--- config.mk ---
export PLATFORM = asap7
export DESIGN_NAME = spm_dma_ctrl
export DESIGN_NICKNAME = d
export VERILOG_FILES = /design/src/rtl/spm_dma_pkg.sv /design/src/rtl/spm_dma_ctrl_regs.sv /design/src/rtl/spm_dma_ctrl.sv
export SDC_FILE = /design/constraint.sdc
export NUM_CORES = 1
export LEC_CHECK = 0
export ABC_AREA = 1
export BUFFER_PORTS_ARGS = -buffer_cell BUFx2_ASAP7_75t_R
export CAP_MARGIN = 20
export CORE_UTILIZATION = 49
export CORNER = TC
export CTS_BUF_LIST = BUFx4_ASAP7_75t_R BUFx8_ASAP7_75t_R
export DETAILED_ROUTE_END_ITERATION = 10
export PLACE_DENSITY = 0.68
export SETUP_SLACK_MARGIN = 5.0
export SYNTH_ARGS = -nofsm -noshare
export SYNTH_HDL_FRONTEND = slang
export SYNTH_SLANG_ARGS = --single-unit
export TNS_END_PERCENT = 30
--- constraint.sdc ---
# times in ps, capacitances in fF
create_clock -name clk -period 377 [get_ports clk]
set_clock_uncertainty 5 [all_clocks]
set_input_delay 37.7 -clock clk [delete_from_list [all_inputs] [get_ports clk]]
set_output_delay 37.7 -clock clk [all_outputs]
set_load 2 [all_outputs]
--- src/rtl/spm_dma_pkg.sv ---
// Shared definitions for the scratchpad DMA engine: FSM state codes,
// configuration register offsets and CTRL register bit positions.
package spm_dma_pkg;

    typedef logic [2:0] state_t;

    localparam state_t ST_IDLE = 3'd0;
    localparam state_t ST_RD   = 3'd1;
    localparam state_t ST_WR   = 3'd2;
    localparam state_t ST_YLD  = 3'd3;
    localparam state_t ST_DONE = 3'd4;

    localparam logic [2:0] REG_SRC_LO = 3'd0;
    localparam logic [2:0] REG_SRC_HI = 3'd1;
    localparam logic [2:0] REG_DST_LO = 3'd2;
    localparam logic [2:0] REG_DST_HI = 3'd3;
    localparam logic [2:0] REG_LEN_LO = 3'd4;
    localparam logic [2:0] REG_LEN_HI = 3'd5;
    localparam logic [2:0] REG_CTRL   = 3'd6;
    localparam logic [2:0] REG_FILL   = 3'd7;

    localparam int CTRL_START  = 0;
    localparam int CTRL_MODE   = 1;
    localparam int CTRL_ABORT  = 2;
    localparam int CTRL_IRQ_EN = 3;
    localparam int CTRL_DONE   = 4;

endpackage

--- src/rtl/spm_dma_ctrl_regs.sv ---
// Wishbone slave and configuration register file of the DMA engine.
// Handshake: an access is taken when cyc & stb are high and ack is low;
// ack is registered, so every access is exactly two cycles and the write
// (or read data capture) happens on the edge that raises ack.
module spm_dma_ctrl_regs
    import spm_dma_pkg::*;
#(
    parameter int SPM_AWID = 10
) (
    input  logic                clk,
    input  logic                rst,
    input  logic [2:0]          wb_adr,
    input  logic [7:0]          wb_dat_w,
    input  logic                wb_we,
    input  logic                wb_cyc,
    input  logic                wb_stb,
    output logic [7:0]          wb_dat_r,
    output logic                wb_ack,
    input  logic                busy,
    input  logic                done_set,
    output logic                start,
    output logic                start_fill,
    output logic                abort,
    output logic [SPM_AWID-1:0] cfg_src,
    output logic [SPM_AWID-1:0] cfg_dst,
    output logic [15:0]         cfg_len,
    output logic [7:0]          cfg_fill,
    output logic                irq
);

    logic        access;
    logic        wr;
    logic        ctrl_wr;
    logic        cfg_wr;
    logic        mode;
    logic        irq_en;
    logic        done;
    logic [15:0] src_ext;
    logic [15:0] dst_ext;
    logic [7:0]  rd_mux;

    assign access  = wb_cyc & wb_stb & ~wb_ack;
    assign wr      = access & wb_we;
    assign ctrl_wr = wr && (wb_adr == REG_CTRL);
    // Job parameters are frozen while a transfer runs.
    assign cfg_wr  = wr && !busy;

    // ABORT in the same write as START cancels the start.
    assign abort      = ctrl_wr & wb_dat_w[CTRL_ABORT];
    assign start      = ctrl_wr & wb_dat_w[CTRL_START] & ~wb_dat_w[CTRL_ABORT] & ~busy;
    assign start_fill = wb_dat_w[CTRL_MODE];

    assign src_ext = 16'(cfg_src);
    assign dst_ext = 16'(cfg_dst);
    assign irq     = done & irq_en;

    // Read multiplexer; address bits above the SPM width read as zero.
    always_comb begin
        rd_mux = 8'h00;
        case (wb_adr)
            REG_SRC_LO: rd_mux = src_ext[7:0];
            REG_SRC_HI: rd_mux = src_ext[15:8];
            REG_DST_LO: rd_mux = dst_ext[7:0];
            REG_DST_HI: rd_mux = dst_ext[15:8];
            REG_LEN_LO: rd_mux = cfg_len[7:0];
            REG_LEN_HI: rd_mux = cfg_len[15:8];
            REG_CTRL:   rd_mux = {3'b000, done, irq_en, 1'b0, mode, busy};
            REG_FILL:   rd_mux = cfg_fill;
            default:    rd_mux = 8'h00;
        endcase
    end

    // Bus handshake, register writes and DONE flag maintenance.
    always_ff @(posedge clk) begin
        if (!rst) begin
            wb_ack   <= 1'b0;
            wb_dat_r <= 8'h00;
            cfg_src  <= '0;
            cfg_dst  <= '0;
            cfg_len  <= 16'h0000;
            cfg_fill <= 8'h00;
            mode     <= 1'b0;
            irq_en   <= 1'b0;
            done     <= 1'b0;
        end else begin
            wb_ack <= access;
            if (access) begin
                wb_dat_r <= rd_mux;
            end
            if (cfg_wr) begin
                case (wb_adr)
                    REG_SRC_LO: cfg_src  <= SPM_AWID'({src_ext[15:8], wb_dat_w});
                    REG_SRC_HI: cfg_src  <= SPM_AWID'({wb_dat_w, src_ext[7:0]});
                    REG_DST_LO: cfg_dst  <= SPM_AWID'({dst_ext[15:8], wb_dat_w});
                    REG_DST_HI: cfg_dst  <= SPM_AWID'({wb_dat_w, dst_ext[7:0]});
                    REG_LEN_LO: cfg_len  <= {cfg_len[15:8], wb_dat_w};
                    REG_LEN_HI: cfg_len  <= {wb_dat_w, cfg_len[7:0]};
                    REG_FILL:   cfg_fill <= wb_dat_w;
                    default:    ;
                endcase
            end
            if (ctrl_wr) begin
                mode   <= wb_dat_w[CTRL_MODE];
                irq_en <= wb_dat_w[CTRL_IRQ_EN];
            end
            if (start) begin
                done <= 1'b0;
            end else if (done_set) begin
                done <= 1'b1;
            end else if (ctrl_wr && wb_dat_w[CTRL_DONE]) begin
                done <= 1'b0;
            end
        end
    end

endmodule

--- src/rtl/spm_dma_ctrl.sv ---
// Single-channel scratchpad DMA engine: copies a block inside the SPM
// (read one cycle, write the next) or fills it with a constant, yielding
// the SPM port for one cycle after every BURST_LEN bytes.
module spm_dma_ctrl
    import spm_dma_pkg::*;
#(
    parameter int SPM_DEPTH = 1024,
    parameter int SPM_AWID  = $clog2(SPM_DEPTH),
    parameter int BURST_LEN = 16
) (
    input  logic                clk,
    input  logic                rst,
    input  logic [2:0]          WB_ADRi,
    input  logic [7:0]          WB_DATi,
    output logic [7:0]          WB_DATo,
    input  logic                WB_WEi,
    input  logic                WB_CYCi,
    input  logic                WB_STBi,
    output logic                WB_ACKo,
    output logic                dma_req,
    output logic [SPM_AWID-1:0] dmaaddr,
    output logic                we,
    output logic [7:0]          spm_dat_o,
    input  logic [7:0]          spm_dat_i,
    output logic                irq
);

    localparam logic [SPM_AWID-1:0] ADDR_ONE = 1;
    localparam logic [15:0]         BURST_W  = 16'(BURST_LEN);

    state_t              state;
    logic                start;
    logic                start_fill;
    logic                abort;
    logic                busy;
    logic                done_set;
    logic                fill_mode;
    logic                burst_hit;
    logic [SPM_AWID-1:0] cfg_src;
    logic [SPM_AWID-1:0] cfg_dst;
    logic [15:0]         cfg_len;
    logic [7:0]          cfg_fill;
    logic [SPM_AWID-1:0] src_cnt;
    logic [SPM_AWID-1:0] dst_cnt;
    logic [15:0]         rem;
    logic [15:0]         burst_cnt;

    spm_dma_ctrl_regs #(
        .SPM_AWID (SPM_AWID)
    ) u_regs (
        .clk        (clk),
        .rst        (rst),
        .wb_adr     (WB_ADRi),
        .wb_dat_w   (WB_DATi),
        .wb_we      (WB_WEi),
        .wb_cyc     (WB_CYCi),
        .wb_stb     (WB_STBi),
        .wb_dat_r   (WB_DATo),
        .wb_ack     (WB_ACKo),
        .busy       (busy),
        .done_set   (done_set),
        .start      (start),
        .start_fill (start_fill),
        .abort      (abort),
        .cfg_src    (cfg_src),
        .cfg_dst    (cfg_dst),
        .cfg_len    (cfg_len),
        .cfg_fill   (cfg_fill),
        .irq        (irq)
    );

    assign busy      = (state != ST_IDLE);
    // An abort while in DONE leaves the DONE flag untouched.
    assign done_set  = (state == ST_DONE) && !abort;
    assign burst_hit = (BURST_LEN != 0) && ((burst_cnt + 16'd1) == BURST_W);

    assign dma_req   = (state == ST_RD) || (state == ST_WR);
    assign we        = (state == ST_WR);
    // In copy mode the byte fetched in RD arrives on spm_dat_i during WR.
    assign spm_dat_o = fill_mode ? cfg_fill : spm_dat_i;

    // SPM address: source while reading, destination while writing.
    always_comb begin
        dmaaddr = '0;
        if (state == ST_RD) begin
            dmaaddr = src_cnt;
        end else if (state == ST_WR) begin
            dmaaddr = dst_cnt;
        end
    end

    // Transfer FSM with working counters; counters wrap with the SPM size.
    always_ff @(posedge clk) begin
        if (!rst) begin
            state     <= ST_IDLE;
            src_cnt   <= '0;
            dst_cnt   <= '0;
            rem       <= 16'h0000;
            burst_cnt <= 16'h0000;
            fill_mode <= 1'b0;
        end else if (abort && busy) begin
            state     <= ST_IDLE;
            burst_cnt <= 16'h0000;
        end else begin
            case (state)
                ST_IDLE: begin
                    if (start) begin
                        src_cnt   <= cfg_src;
                        dst_cnt   <= cfg_dst;
                        rem       <= cfg_len;
                        burst_cnt <= 16'h0000;
                        fill_mode <= start_fill;
                        if (cfg_len == 16'h0000) begin
                            state <= ST_DONE;
                        end else begin
                            state <= start_fill ? ST_WR : ST_RD;
                        end
                    end
                end
                ST_RD: begin
                    state <= ST_WR;
                end
                ST_WR: begin
                    if (!fill_mode) begin
                        src_cnt <= src_cnt + ADDR_ONE;
                    end
                    dst_cnt   <= dst_cnt + ADDR_ONE;
                    rem       <= rem - 16'd1;
                    burst_cnt <= burst_cnt + 16'd1;
                    if (rem == 16'd1) begin
                        state <= ST_DONE;
                    end else if (burst_hit) begin
                        state <= ST_YLD;
                    end else begin
                        state <= fill_mode ? ST_WR : ST_RD;
                    end
                end
                ST_YLD: begin
                    burst_cnt <= 16'h0000;
                    state     <= fill_mode ? ST_WR : ST_RD;
                end
                ST_DONE: begin
                    state <= ST_IDLE;
                end
                default: begin
                    state <= ST_IDLE;
                end
            endcase
        end
    end

endmodule

==> impl_metrics.py, run 1 <==
metrics = {
    "status": {
        "status": "completed",
    },
    "power": {
        "leakage_uw": 0.103,
        "pwr_density_cell_mw_per_mm2": 5770,
        "vdd_drop_max_uv": 2310,
    },
    "die": {
        "io_pins": 54,
        "num_rows": 52,
        "die_h_um": 16.2,
        "start_util_pct": 49.8,
        "die_width_um": 16.2,
        "die-area_um2": 263,
        "core_um2": 199,
    },
    "routing": {
        "drt_iter0_markers": 136,
        "wl_per_cell_um": 2.24,
        "wirelength_um": 2230,
        "drc": 0,
        "vias": 7434,
        "firstDrtPassIters": 3,
        "via_per_inst": 7.46,
        "ant_nets": 0,
    },
    "placement": {
        "post-dp-hpwl_um": 1660,
        "io_buffers": 53,
        "routabilityCongestion": 0.560,
        "placed_cells": 974,
        "pre_cts_ws_ps": 29.4,
    },
    "setup_path": {
        "end_kind": "output port",
        "cp_max_fo": 15,
        "r2r_setup_slack_ps": 27,
        "cp_cell_sequence": "INVx1 -> AND3x1 -> BUFx3 -> AO32x1 -> BUFx2",
        "rr_worst_depth": 6,
        "worstPathArrival_ps": 310,
        "crit_required_ps": 334,
        "cpMaxStageDelayCell": "DFFHQNx1",
        "critPathLaunchType": "register",
        "r2r-end": "u_regs.cfg_len[2]$_SDFFE_PN0P_",
        "max_stage_delay_ps": 79,
        "rr_startpoint": "state[0]$_SDFFE_PP0P_",
        "path_buf_inv": 3,
        "crit_family": "buffers and inverters",
        "critPathKind": "register to output port",
    },
    "min_path": {
        "hold_end": "u_regs.cfg_dst[9]$_SDFFE_PN0P_",
        "worstHoldStart": "WB_DATi[1]",
        "hold_class": "input port to register",
        "whs_path_depth": 2,
    },
    "sta": {
        "final.setup.tns_ps": 0,
        "period_needed_ps": 352,
        "worst_pin_slew_ps": 147,
        "fin_crit_sh_pct": 93.5,
        "finalHoldViolations": 0,
        "fmax_mhz": 2840,
        "slew_violations": 0,
        "relSlewSlack_pct": 54.0,
        "setup_viol": 0,
        "rsz0062_at_grt": "no",
        "finalHoldWorstSlack_ps": 7.41,
        "setup_slack_ps": 24.7,
    },
    "synth": {
        "ys_warn_count": 1,
        "ys_ff_latch": 112,
        "synth_area_um2": 99.3,
        "ys_seq_area_share_pct": 32.9,
        "syn-num-nets": 867,
        "synth_ff_type": "DFFHQNx1",
        "synthCells": 843,
        "syn_area_per_cell_um2": 0.118,
        "async_flop_share_pct": 0,
        "ys_types": 38,
    },
    "finish": {
        "final_util_pct": 53.9,
        "fill_cells": 1062,
        "layout_common_cells": "114 x INVx1, 112 x DFFHQNx1, 97 x AO21x1",
        "drive_gt1_share_pct": 26.7,
        "syn_to_final_growth_pct": 8.36,
        "seqCellArea_um2": 32.7,
        "mostFrequentLayoutCell": "INVx1",
        "fin_cells": 997,
        "n_antenna_cell": 0,
        "final_nets": 912,
        "multi_input_area_um2": 57.6,
    },
    "run": {
        "max-cap-violations": 0,
    },
    "grt": {
        "grt_pass1_wl_um": 3390,
        "grtUsageTotal_pct": 10.2,
        "overflow": 0,
        "grt_max_degree": 64,
        "grt_pass1_vias": 6461,
    },
    "clock_tree": {
        "cts_tree": "done",
        "path_clk_slew_ps": 39,
        "postCtsSetupBuffers": 0,
        "numClockSinks": 112,
        "cts_buffers": 9,
        "worstSkewPairLatency_ps": 73,
        "htreeDepth": 3,
        "cts_max_path_buffers": 2,
        "cts-root-buf": "BUFx4",
    },
}
-- sequential cells by signal, summed over array words and instances, names as in the netlist, 8 cells and up --
register and cells:
burst_cnt 16, dst_cnt 10, rem 16, src_cnt 10
u_regs.cfg_dst 10, u_regs.cfg_fill 8, u_regs.cfg_len 16, u_regs.cfg_src 10
u_regs.wb_dat_r 8
-- how the worst max path moves through the flow --
stage	from	to	slack, ps	cells after the start
3_5_place_dp	WB_ADRi[0]	dst_cnt[6]$_SDFFE_PN0P_	29	12
4_1_cts	state[1]$_SDFFE_PP0P_	dmaaddr[6]	26	5
6_report	state[1]$_SDFFE_PP0P_	dmaaddr[6]	25	5
5_1_grt	state[1]$_SDFFE_PP0P_	dmaaddr[6]	12	5
3_3_place_gp	WB_ADRi[0]	dst_cnt[6]$_SDFFE_PN0P_	33	12
2_1_floorplan	burst_cnt[0]$_SDFFE_PP0P_	state[0]$_SDFFE_PP0P_	71	10
-- cell usage after synthesis, drive strengths merged (3+ instances only) --
cell type,n,area [µm²]
AND2,28,2.45
AND3,39,3.43
AND4,6,0.612
AO21,98,8.59
AO22,6,0.787
AO32,9,1.05
AOI21,38,4.43
AOI211,4,0.700
AOI22,6,0.875
AOI221,5,1.02
BUF,42,3.64
DFFHQN,112,32.7
INV,120,5.35
NAND2,97,8.95
NOR2,86,7.76
NOR3,3,0.481
OA21,37,3.78
OA211,48,5.60
OA22,3,0.437
OAI21,19,2.22
OR3,8,0.700
OR4,13,1.33
XOR2,8,1.28
-- power by group --
part           switching (µW)  internal (µW)  total (µW)
logic                    34.9           22.2        57.2
clock network             145           60.7         206
registers                3.48            354         357
total                     184            437         621
-- cell families (layout without fill, tap and decap cells) --
logic type | Yosys count | in the layout | share of synthesized area, %
simple gates | 286 | 286 | 26.7
flops | 112 | 112 | 32.9
xor+xnor | 8 | 8 | 1.29
compound gates | 275 | 275 | 30.1
buf+inv | 162 | 212 | 9.06
-- area by class of cell --
cell class                      count  share of cell area [%]
Clock inverter                      7                    1.94
Multi-Input combinational cell    569                    53.6
Inverter                          120                    4.99
Clock buffer                        9                   0.854
Timing Repair Buffer               76                    5.48
Sequential cell                   112                    30.4
Tap cell                          104                    2.82
-- what timing repair did --
action,in CTS,in global routing
hold buffers,5,2
resized for setup,0,0
hold endpoints to repair,10,4
-- per-layer routing --
metal / global-route usage [%] / routed length (µm)
M7: 0 / 0
M6: 0 / 0
M5: 2.11 / 35
M4: 1.91 / 207
M3: 19.1 / 1020
M2: 26.3 / 972
-- through the flow --
step	instance area, µm²	power [µW]
finish	108	621
floorplan	99.3	415
global route	108	633
global placement	104	429
detailed placement	104	429
CTS	107	620
No activity file was read; power rests on OpenSTA's default activity.
==> run 2: changes to the inputs <==
==> constraint.sdc (replaced) <==
# times in ps, capacitances in fF
create_clock -name clk -period 377 [get_ports clk]
set_clock_uncertainty 5 [all_clocks]
set_input_delay 37.7 -clock clk [delete_from_list [all_inputs] [get_ports clk]]
set_output_delay 37.7 -clock clk [all_outputs]
set_load 1 [all_outputs]
==> run 2 against run 1 <==
Compared with the run above:
- critical path depth stayed put
- die area stayed put
- via count is 0.58% lower
- cell count is 0.10% higher
- sequential share of layout area hardly changed
- count of clock-buffer cells in the layout stayed put
- wire length is 1.8% lower
- worst hold slack worse by 2.7 ps
- final area is 0.11% lower
- fmax is 0.71% lower
- utilization is 0.059 points lower
- first-iteration DRC count is 3.7% higher
- critical endpoint unchanged
==> impl_metrics.py, run 2 (synthesis results as in run 1) <==
metrics = {
    "power": {
        "vdd_drop_max_uv": 2840,
        "leakage_uw": 0.103,
        "power_uw": 619,
        "pwr_density_cell_mw_per_mm2": 5760,
    },
    "clock_tree": {
        "cts_max_path_buffers": 2,
        "worstSkewPairLatency_ps": 73,
        "cts_tree": "done",
        "numClockSinks": 112,
        "cts_buffers": 9,
        "cts-root-buf": "BUFx4",
        "htreeDepth": 3,
        "path_clk_slew_ps": 42,
    },
    "grt": {
        "grt_pass1_wl_um": 3380,
        "grt_pass1_vias": 6443,
        "grtUsageTotal_pct": 10.1,
        "grt_max_degree": 59,
        "overflow": 0,
    },
    "sta": {
        "fmax_mhz": 2820,
        "setup_viol": 0,
        "final.setup.tns_ps": 0,
        "fin_crit_sh_pct": 94.1,
        "worst_pin_slew_ps": 133,
        "finalHoldViolations": 0,
        "rsz0062_at_grt": "no",
        "slew_violations": 0,
        "period_needed_ps": 355,
        "relSlewSlack_pct": 58.6,
    },
    "setup_path": {
        "rr_startpoint": "state[0]$_SDFFE_PP0P_",
        "critPathLaunchType": "register",
        "crit_required_ps": 334,
        "worstPathArrival_ps": 312,
        "crit_start": "state[1]$_SDFFE_PP0P_",
        "end_kind": "output port",
        "critPathKind": "register to output port",
        "cp_max_fo": 57,
    },
    "die": {
        "die_width_um": 16.2,
        "die-area_um2": 263,
        "die_h_um": 16.2,
        "core_um2": 199,
        "start_util_pct": 49.8,
        "num_rows": 52,
        "io_pins": 54,
    },
    "finish": {
        "final_nets": 913,
        "seqCellArea_um2": 32.7,
        "fill_cells": 1105,
        "n_antenna_cell": 0,
        "syn_to_final_growth_pct": 8.24,
        "drive_gt1_share_pct": 26.8,
        "mostFrequentLayoutCell": "INVx1",
        "largestRegisters": "burst_cnt x16, rem x16, u_regs.cfg_len x16",
        "layout_common_cells": "114 x INVx1, 111 x DFFHQNx1, 97 x AO21x1",
        "multi_input_area_um2": 57.6,
    },
    "placement": {
        "post-dp-hpwl_um": 1650,
        "routabilityCongestion": 0.570,
        "io_buffers": 53,
    },
    "routing": {
        "wirelength_um": 2190,
        "drc": 0,
        "wl_per_cell_um": 2.20,
        "drt_iter0_markers": 141,
        "vias": 7391,
        "firstDrtPassIters": 4,
        "ant_nets": 0,
        "via_per_inst": 7.41,
    },
    "min_path": {
        "worstHoldStart": "WB_DATi[1]",
        "hold_class": "input port to register",
    },
    "run": {
        "max-cap-violations": 0,
    },
    "status": {
        "status": "completed",
    },
}
-- run 2: worst paths after layout --
kind / slack (ps) / cells after the start / to
worst min register to register: 46 / 1 / src_cnt[2]$_SDFFE_PN0P_
worst max register to register: 32 / 8 / dst_cnt[6]$_SDFFE_PN0P_
worst min-delay path: 5 / 2 / u_regs.cfg_len[9]$_SDFFE_PN0P_
worst max-delay path: 22 / 5 / dmaaddr[6]
-- run 2: layout make-up --
class | count | area share [%]
sequential | 112 | 30.4
inverter | 120 | 4.99
tap | 104 | 2.82
clock inverter | 7 | 1.66
timing repair buffer | 77 | 5.65
clock buffer | 9 | 0.855
multi-input combinational | 569 | 53.6
-- run 2: routing by layer --
| metal | track usage [%] | wire (µm) | up-vias |
|---|---|---|---|
| M7 | 0 | 0 | - |
| M6 | 0 | 0 | 0 |
| M5 | 1.64 | 34 | 0 |
| M4 | 2.75 | 205 | 28 |
| M3 | 18.7 | 990 | 418 |
| M2 | 26.1 | 960 | 4011 |
| M1 | - | - | 2934 |
-- run 2: power by group --
part           switching (µW)  internal [µW]  total, µW
clock network             144           61.0        205
logic                    33.9           22.5       56.5
registers                3.41            354        357
-- run 2: through the flow --
step | instances | hold slack, ps | util (%) | area (µm²) | setup slack [ps]
floorplan | 843 | 46.3 | - | 99.3 | 70.9
global placement | 974 | 48.0 | 52.2 | 104 | 41.9
detailed placement | 974 | 48.1 | 52.2 | 104 | 41.5
CTS | 997 | 3.25 | 53.8 | 107 | 6.15
global route | 998 | 0.185 | 53.9 | 107 | 11.2
finish | 998 | 4.67 | 53.9 | 107 | 22.2
-- run 2: worst max-delay path: stages (launching register included) --
cell      delay [ps]
DFFHQNx2          71
INVx1             17
AND3x1            33
BUFx8             45
AO32x1            37
BUFx2             21
-- run 2: what timing repair did --
action                                  in CTS  in global routing
resized for setup                            2                  0
hold endpoints to repair                    17                  0
hold buffers                                 7                  0
endpoints found under the setup margin       8                  8
setup buffers                                0                  1
gates cloned                                 0                  0
==> run 3: changes to the inputs <==
==> constraint.sdc (replaced) <==
# times in ps, capacitances in fF
create_clock -name clk -period 403 [get_ports clk]
set_clock_uncertainty 5 [all_clocks]
set_input_delay 40.3 -clock clk [delete_from_list [all_inputs] [get_ports clk]]
set_output_delay 40.3 -clock clk [all_outputs]
set_load 1 [all_outputs]
==> run 3 against run 2 <==
Compared with the run above:
- utilization down 0.83 points
- via count barely moved
- sequential share of layout area up 0.46 points
- critical path type unchanged
- global-route usage grew 0.096 points
- first-iteration DRC count is 70% higher
- worst hold slack better by 1.2 ps
- sequential cell count is the same
- power decreased by 8.6%
==> impl_metrics.py, run 3 (synthesis results as in run 1) <==
metrics = {
    "routing": {
        "wl_per_cell_um": 2.24,
        "firstDrtPassIters": 4,
        "drc": 0,
        "via_per_inst": 7.46,
        "wl_m4_um": 224,
        "drt_iter0_markers": 239,
        "highest_layer": "M5",
        "ant_nets": 0,
        "vias": 7386,
        "wl_m3_um": 984,
        "wirelength_um": 2210,
        "drt-m2-wl_um": 976,
    },
    "placement": {
        "pre_cts_ws_ps": 43.8,
        "post-dp-hpwl_um": 1630,
        "routabilityCongestion": 0.583,
        "io_buffers": 53,
    },
    "clock_tree": {
        "worstSkewPairLatency_ps": 71,
        "cts-root-buf": "BUFx4",
        "cts_max_path_buffers": 2,
        "cts_hold_repair.buffers": 0,
        "postCtsSetupBuffers": 0,
        "htreeDepth": 3,
        "cts_tree": "done",
        "cts_buffers": 9,
        "post_cts_resized": 0,
        "numClockSinks": 112,
        "path_clk_slew_ps": 35,
    },
    "power": {
        "leakage_uw": 0.102,
        "vdd_drop_max_uv": 1880,
        "pwr_density_cell_mw_per_mm2": 5350,
    },
    "die": {
        "die_h_um": 16.2,
        "die-area_um2": 263,
        "io_pins": 54,
        "die_width_um": 16.2,
        "core_um2": 199,
        "start_util_pct": 49.8,
        "num_rows": 52,
    },
    "finish": {
        "seqCellArea_um2": 32.7,
        "syn_to_final_growth_pct": 6.58,
        "multi_input_area_um2": 57.6,
        "n_antenna_cell": 0,
        "largestRegisters": "burst_cnt x16, rem x16, u_regs.cfg_len x16",
        "layout_common_cells": "114 x INVx1, 112 x DFFHQNx1, 97 x AO21x1",
        "drive_gt1_share_pct": 26.1,
        "mostFrequentLayoutCell": "INVx1",
        "final_nets": 905,
        "fill_cells": 1101,
    },
    "grt": {
        "grtUsageTotal_pct": 10.2,
        "grt_pass1_vias": 6428,
        "grt_pass1_wl_um": 3400,
        "overflow": 0,
        "grt_max_degree": 58,
    },
    "sta": {
        "worst_pin_slew_ps": 108,
        "final.setup.tns_ps": 0,
        "finalHoldViolations": 0,
        "slew_violations": 0,
        "rsz0062_at_grt": "no",
        "fin_crit_sh_pct": 91.6,
        "period_needed_ps": 369,
        "fmax_mhz": 2710,
        "relSlewSlack_pct": 66.3,
        "setup_viol": 0,
        "setup_slack_ps": 33.9,
    },
    "setup_path": {
        "critPathLaunchType": "register",
        "r2r-end": "u_regs.cfg_dst[5]$_SDFFE_PN0P_",
        "crit_family": "buffers and inverters",
        "max_stage_delay_ps": 71,
        "cp_cell_sequence": "INVx1 -> AND3x1 -> BUFx6f -> AO32x1 -> BUFx2",
        "critPathKind": "register to output port",
        "cpMaxStageDelayCell": "DFFHQNx1",
        "r2r_setup_slack_ps": 56,
        "worstPathArrival_ps": 324,
        "rr_worst_depth": 6,
        "crit_start": "state[1]$_SDFFE_PP0P_",
        "path_buf_inv": 3,
        "cp_max_fo": 57,
        "rr_startpoint": "state[0]$_SDFFE_PP0P_",
        "crit_required_ps": 358,
        "end_kind": "output port",
    },
    "min_path": {
        "hold_class": "input port to register",
        "worstHoldStart": "WB_DATi[7]",
        "whs_path_depth": 2,
        "hold_end": "u_regs.cfg_fill[7]$_SDFFE_PN0P_",
    },
    "run": {
        "max-cap-violations": 0,
    },
    "status": {
        "status": "completed",
    },
}
==> run 3: changes by cell type in the layout (fill, tap and decap cells not counted), sizes merged <==
cell     delta
BUF         -7
CKINVDC     -4
INV         +3
==> run 3: power by group <==
group | internal, µW | switching (µW)
combinational | 20.2 | 31.4
sequential | 331 | 3.15
clock | 58.7 | 121
total | 410 | 156
==> run 3: worst max path at each step <==
stage	slack, ps	cells past startpoint	endpoint
after floorplan	97	10	state[0]$_SDFFE_PP0P_
after global placement	49	12	rem[15]$_SDFFE_PN0P_
after detailed placement	44	12	rem[15]$_SDFFE_PN0P_
after CTS	35	5	dmaaddr[6]
after global routing	19	5	dmaaddr[6]
final	34	5	dmaaddr[6]
==> run 3: layer usage <==
layer	track usage [%]	up-vias
M1	-	2918
M2	27.0	3996
M3	18.3	443
M4	2.96	29
M5	1.55	0
M6	0	0
M7	0	-
==> run 3: layout make-up <==
type / instances / area share (%)
multi-input cells: 569 / 54.5
flip-flops and latches: 112 / 30.9
repair buffers: 69 / 5.11
inverters: 120 / 5.07
well taps: 104 / 2.87
clock buffers: 10 / 1.03
clock inverters: 6 / 0.593
==> run 3: metrics by stage <==
stage | hold slack [ps] | instances | util [%] | power [µW] | cell area (µm²)
after floorplan | 46.3 | 843 | - | 388 | 99.3
after global placement | 48.0 | 972 | 52.1 | 401 | 104
after detailed placement | 48.1 | 972 | 52.1 | 401 | 104
after CTS | 2.20 | 988 | 53.0 | 567 | 106
after global routing | 1.01 | 990 | 53.1 | 579 | 106
final | 5.89 | 990 | 53.1 | 566 | 106
==> run 3: worst register-to-register path, delay by kind of cell (launching register included) <==
kind / cells / stage delay, ps
AOI/OAI and AO/OA: 1 / 43
buffers and inverters: 1 / 42
DFF: 1 / 70
and+or+nand+nor: 4 / 185
